[src/rtl/life_gen_sched.sv]
// Generation scheduler for the cellular-automaton board: issues seed loads and
// generation advances (free-run, pause, single-step) and halts on empty/stable/limit.
module life_gen_sched #(
    parameter int DIV_BASE = 16,
    parameter int GEN_W    = 16
) (
    input  logic             clk,
    input  logic             rst,
    input  logic             start,
    input  logic             run,
    input  logic             step,
    input  logic [1:0]       speed,
    input  logic             board_empty,
    input  logic             board_same,
    output logic             load_init,
    output logic             advance,
    output logic [GEN_W-1:0] gen_count,
    output logic [2:0]       state,
    output logic [1:0]       halt_reason
);

    localparam logic [2:0] ST_IDLE  = 3'd0;
    localparam logic [2:0] ST_SEED  = 3'd1;
    localparam logic [2:0] ST_RUN   = 3'd2;
    localparam logic [2:0] ST_PAUSE = 3'd3;
    localparam logic [2:0] ST_HALT  = 3'd4;

    localparam logic [1:0] HR_NONE   = 2'd0;
    localparam logic [1:0] HR_EMPTY  = 2'd1;
    localparam logic [1:0] HR_STABLE = 2'd2;
    localparam logic [1:0] HR_LIMIT  = 2'd3;

    localparam int               PRE_W        = $clog2(DIV_BASE * 8);
    localparam logic [PRE_W:0]   BASE         = (PRE_W + 1)'(DIV_BASE);
    localparam logic [GEN_W-1:0] GEN_PRE_LAST = {{(GEN_W - 1){1'b1}}, 1'b0};

    logic [2:0]       state_q, state_d;
    logic [PRE_W-1:0] presc_q, presc_d;
    logic [GEN_W-1:0] gen_q, gen_d;
    logic [1:0]       reason_q, reason_d;
    logic             load_q, load_d;
    logic             adv_q, adv_d;

    logic [PRE_W:0]   period_m1;
    logic             tick;
    logic             accept;

    // Longest period is DIV_BASE*8; the extra top bit keeps the shift lossless.
    assign period_m1 = (BASE << (2'd3 - speed)) - (PRE_W + 1)'(1);
    // >= rather than == so switching to a shorter period mid-count fires at once.
    assign tick      = ({1'b0, presc_q} >= period_m1);

    always_comb begin
        // NOTE: every signal written here gets a default first, so no path can infer a latch.
        state_d  = state_q;
        presc_d  = presc_q;
        gen_d    = gen_q;
        reason_d = reason_q;
        load_d   = 1'b0;
        adv_d    = 1'b0;
        accept   = 1'b0;

        if (start) begin
            state_d  = ST_SEED;
            load_d   = 1'b1;
            gen_d    = '0;
            reason_d = HR_NONE;
            presc_d  = '0;
        end else begin
            case (state_q)
                ST_SEED: begin
                    state_d = run ? ST_RUN : ST_PAUSE;
                    presc_d = '0;
                end
                ST_RUN: begin
                    if (!run) begin
                        state_d = ST_PAUSE;
                        presc_d = '0;
                    end else if (tick) begin
                        presc_d = '0;
                        accept  = 1'b1;
                    end else begin
                        presc_d = presc_q + PRE_W'(1);
                    end
                end
                ST_PAUSE: begin
                    accept = step;
                    if (run) begin
                        state_d = ST_RUN;
                        presc_d = '0;
                    end
                end
                default: ;
            endcase

            // Board flags describe the board this advance is about to replace.
            if (accept) begin
                adv_d = 1'b1;
                gen_d = gen_q + GEN_W'(1);
                if (board_empty) begin
                    state_d  = ST_HALT;
                    reason_d = HR_EMPTY;
                end else if (board_same) begin
                    state_d  = ST_HALT;
                    reason_d = HR_STABLE;
                end else if (gen_q == GEN_PRE_LAST) begin
                    state_d  = ST_HALT;
                    reason_d = HR_LIMIT;
                end
            end
        end
    end

    // NOTE: sequential state uses non-blocking assignments so all registers update together.
    always_ff @(posedge clk or posedge rst) begin
        if (rst) begin
            state_q  <= ST_IDLE;
            presc_q  <= '0;
            gen_q    <= '0;
            reason_q <= HR_NONE;
            load_q   <= 1'b0;
            adv_q    <= 1'b0;
        end else begin
            state_q  <= state_d;
            presc_q  <= presc_d;
            gen_q    <= gen_d;
            reason_q <= reason_d;
            load_q   <= load_d;
            adv_q    <= adv_d;
        end
    end

    assign load_init   = load_q;
    assign advance     = adv_q;
    assign gen_count   = gen_q;
    assign state       = state_q;
    assign halt_reason = reason_q;

endmodule

[config.mk]
export PLATFORM = ihp-sg13g2
export DESIGN_NAME = life_gen_sched
export DESIGN_NICKNAME = d
export VERILOG_FILES = /design/src/rtl/life_gen_sched.sv
export SDC_FILE = /design/constraint.sdc
export NUM_CORES = 1
export LEC_CHECK = 0
export BUFFER_PORTS_ARGS = -buffer_cell sg13g2_buf_2
export CORE_UTILIZATION = 25
export CTS_BUF_LIST = sg13g2_buf_4 sg13g2_buf_8
export DETAILED_ROUTE_END_ITERATION = 10
export HOLD_SLACK_MARGIN = 0.02
export PLACE_DENSITY = 0.48
export SYNTH_ARGS = -nofsm -noshare
export SYNTH_HDL_FRONTEND = slang
export SYNTH_SLANG_ARGS = --single-unit
export TNS_END_PERCENT = 50
[constraint.sdc]
create_clock -name clk -period 1.5 [get_ports clk]
set_input_delay 0.15 -clock clk [delete_from_list [all_inputs] [get_ports clk]]
set_output_delay 0.15 -clock clk [all_outputs]
set_load 0.005 [all_outputs]
==> key figures <==
Critical path
  • CP endpoint kind: flip-flop
  • CP startpoint kind: flip-flop
  • Reg-to-Reg Start: presc_q[5]
  • Arrival time at the worst endpoint: 1.44 ns
  • CP required: 1.60 ns
  • Launch point of the worst path: presc_q[5]
  • Peak fanout along the critical path: 8
  • Count of buffering cells on the critical path with inverters included: 2
  • Crit-path leading delay family: simple AND/OR/NAND/NOR gates
  • CP max stage cell: sg13g2_and4_1
  • Critical path class: flip-flop to flip-flop
  • Series of cell instances along the critical path: or2_1 -> a22oi_1 -> and4_1 -> buf_2 -> buf_1 -> o21ai_1 -> a21oi_1
  • Longest individual stage delay on the worst path: 0.31 ns

Power
  • Leakage power: 588 nW
  • Areal power density over the cells: 437 nW/um^2
  • Internal Pwr Total: 1.35 mW
  • Sequential Power Share: 67.0%
  • Fraction of power consumed by combinational cells: 6.3%
  • Peak supply drop: 0.00454 V
  • Switching share of power: 17.5%
  • Net Switching: 286 uW
  • Share of power burned in the clock network: 26.7%

Timing
  • Minimum clock period after layout: 1.34 ns
  • Transition at the pin with the smallest max-transition slack: 0.441 ns
  • Max-Slew Margin vs Limit: 82.4%
  • Hold Fails Final Rpt: 0
  • Final setup skew: 0.00653 ns
  • Maximum achievable frequency: 747 MHz
  • Number of max-fanout violations in the final report: 0
  • Final worst path period share: 89.3%
  • RSZ-0062 raised after global routing: no
  • Total of endpoints with negative setup slack in the final report: 0
  • Setup TNS: 0 ns
  • Number of pins with negative max-slew slack in the final report: 0
  • Min Hold Slack: 0.0673 ns

Clock tree
  • Clock-pin slew on the worst setup and hold paths: 0.04 ns
  • Postcts setup bufs: 0
  • Cell chosen for the clock root: sg13g2_buf_4
  • Deepest clock path buffer count: 2
  • TritonCTS Buffers: 9
  • Worst-Skew Late Latency: 0.23 ns
  • CTS tree: done
  • Number of H-tree levels: 3
  • Hold-fix buffers at CTS: 0
  • Resize count post-CTS: 0
  • Clock Sink Count: 30

Layout
  • Total non-filler cell area in the finished layout: 3740 sq um
  • Total number of nets in the final design: 272
  • Most frequent cells in the layout: 34 x sg13g2_buf_2, 30 x sg13g2_dfrbpq_1, 27 x sg13g2_o21ai_1
  • Total inserted antenna cells: 0
  • Leading cell type in the layout, fill and taps excluded: sg13g2_buf_2
  • Growth of design area from synthesis to finish: 13.1%
  • Post-Route Utilization: 28.7%
  • Proportion of layout cells with a drive suffix above 1: 17.9%

GRT
  • Number of global-route vias before repair: 1753
  • Antenna violations before repair: 0
  • Maximum number of pins on one net before global-route repair: 9
  • Global-route track usage on Metal3: 7.09%
  • Global-route congestion overflow total: 0
  • Overall global routing resource usage: 4.52%
  • Wire length of the first global-routing pass: 11200 um
  • Global-route track usage on Metal4: 0.0205%
  • Most heavily used metal layer in global routing: Metal2
  • GR Metal2 Demand/Resource: 11.5%

Routing
  • Antenna-violating nets left: 0
  • Via density per instance: 6.37
  • Post-route DRC violation count: 0
  • Total length of routed Metal4 wires: 117 um
  • Wire length per cell after detailed routing: 26.2 um
  • Number of DRC markers in iteration 0: 91
  • WL Metal2: 3680 um
  • Detailed-router iteration count before antenna repair: 4
  • Total Metal3 wirelength after detailed routing: 3110 um
  • Via count: 1674
  • Post-Route WL: 6900 um

Logic synthesis
  • Mapped Nets: 218
  • Commonest register cell after synthesis: sg13g2_dfrbpq_1
  • Synth Area per Inst: 15.8 sq um
  • Synthesis warning total: 1
  • Number of distinct library cell variants in the gate-level netlist after synthesis: 32
  • Gate count after technology mapping: 209
  • Synthesized flop and latch total: 30
  • Cell area after technology mapping: 3310 sq um
  • Sequential area share after synthesis: 44.5%

Die
  • CORE AREA: 13000 sq um
  • Total I/O pin count: 32
  • Horiz. Die Dim: 150 um
  • Taps Inserted: 0
  • Initial Utilization: 25.4%
  • Area of the die: 22500 sq um
  • Die Span Y: 150 um
  • Core Rows: 30

Place
  • Post-detailed-placement cell area: 3600 sq um
  • HPWL after detailed placement: 5280 um
  • IO Port Bufs: 31
  • Global placer's final weighted congestion: 0.455

Worst hold path
  • Class of the most critical hold timing path: input port to flip-flop
  • Hold wc startpoint: start

Job
  • Max-Cap Viols: 0

Run status
  • Result of the run: completed
state kept, by name (all words and copies together) (netlist names):
signal       flops
advance          1
gen_count       16
halt_reason      2
load_init        1
presc_q          7
state            3
stage by stage:
| step | setup WS [ns] | total power, mW | std cells |
|---|---|---|---|
| 6_report | 0.161 | 1.64 | 263 |
| 5_1_grt | 0.0200 | 1.70 | 263 |
| 4_1_cts | 0.146 | 1.65 | 263 |
| 3_5_place_dp | 0.160 | 1.21 | 252 |
| 3_3_place_gp | 0.174 | 1.21 | 252 |
| 2_1_floorplan | 0.344 | 1.18 | 209 |
final cells by class:
class / count / area, sq um
timing repair buffer: 55 / 461
clock buffer: 9 / 131
multi-input combinational: 158 / 1620
clock inverter: 2 / 10.9
inverter: 9 / 49.0
fill: 908 / 9270
sequential: 30 / 1470
power by group through the flow:
stage / registers (mW) / clock network [mW] / logic (mW)
6_report: 1.10 / 0.436 / 0.104
5_1_grt: 1.10 / 0.489 / 0.118
4_1_cts: 1.10 / 0.451 / 0.106
3_5_place_dp: 1.11 / 0 / 0.106
3_3_place_gp: 1.11 / 0 / 0.105
2_1_floorplan: 1.11 / 0 / 0.0739
cells in the mapped netlist, types with 9 or more instances:
library cell	number	area, sq um
sg13g2_a21oi_1	18	163
sg13g2_and2_1	11	99.8
sg13g2_dfrbpq_1	30	1470
sg13g2_inv_1	9	49.0
sg13g2_nand2_1	9	65.3
sg13g2_nand3_1	10	90.7
sg13g2_nand4_1	15	163
sg13g2_nor3_1	10	90.7
sg13g2_o21ai_1	27	245
sg13g2_or3_1	10	127
layer usage:
metal   vias up  part of all wire (%)
Metal5        -                     0
Metal4        0                   1.7
Metal3       31                    45
Metal2      745                    53
Metal1      898                     -
worst paths after layout:
path | cells after the start | slack [ns] | end
min | 1 | 0.07 | load_init
min in group asynchronous | 2 | 0.25 | gen_count[15]
max reg2reg | 7 | 0.16 | gen_count[5]
min reg2reg | 2 | 0.31 | halt_reason[0]
max in group asynchronous | 4 | 0.88 | halt_reason[0]
max | 7 | 0.16 | gen_count[5]
cell families after synthesis:
group,count (synthesis),share of synthesized area [%]
mux,2,1.10
buf+inv,21,6.59
simple gates,102,32.1
flops,30,44.5
compound gates,54,15.7
Note: power is estimated with default switching activity, not from simulation.
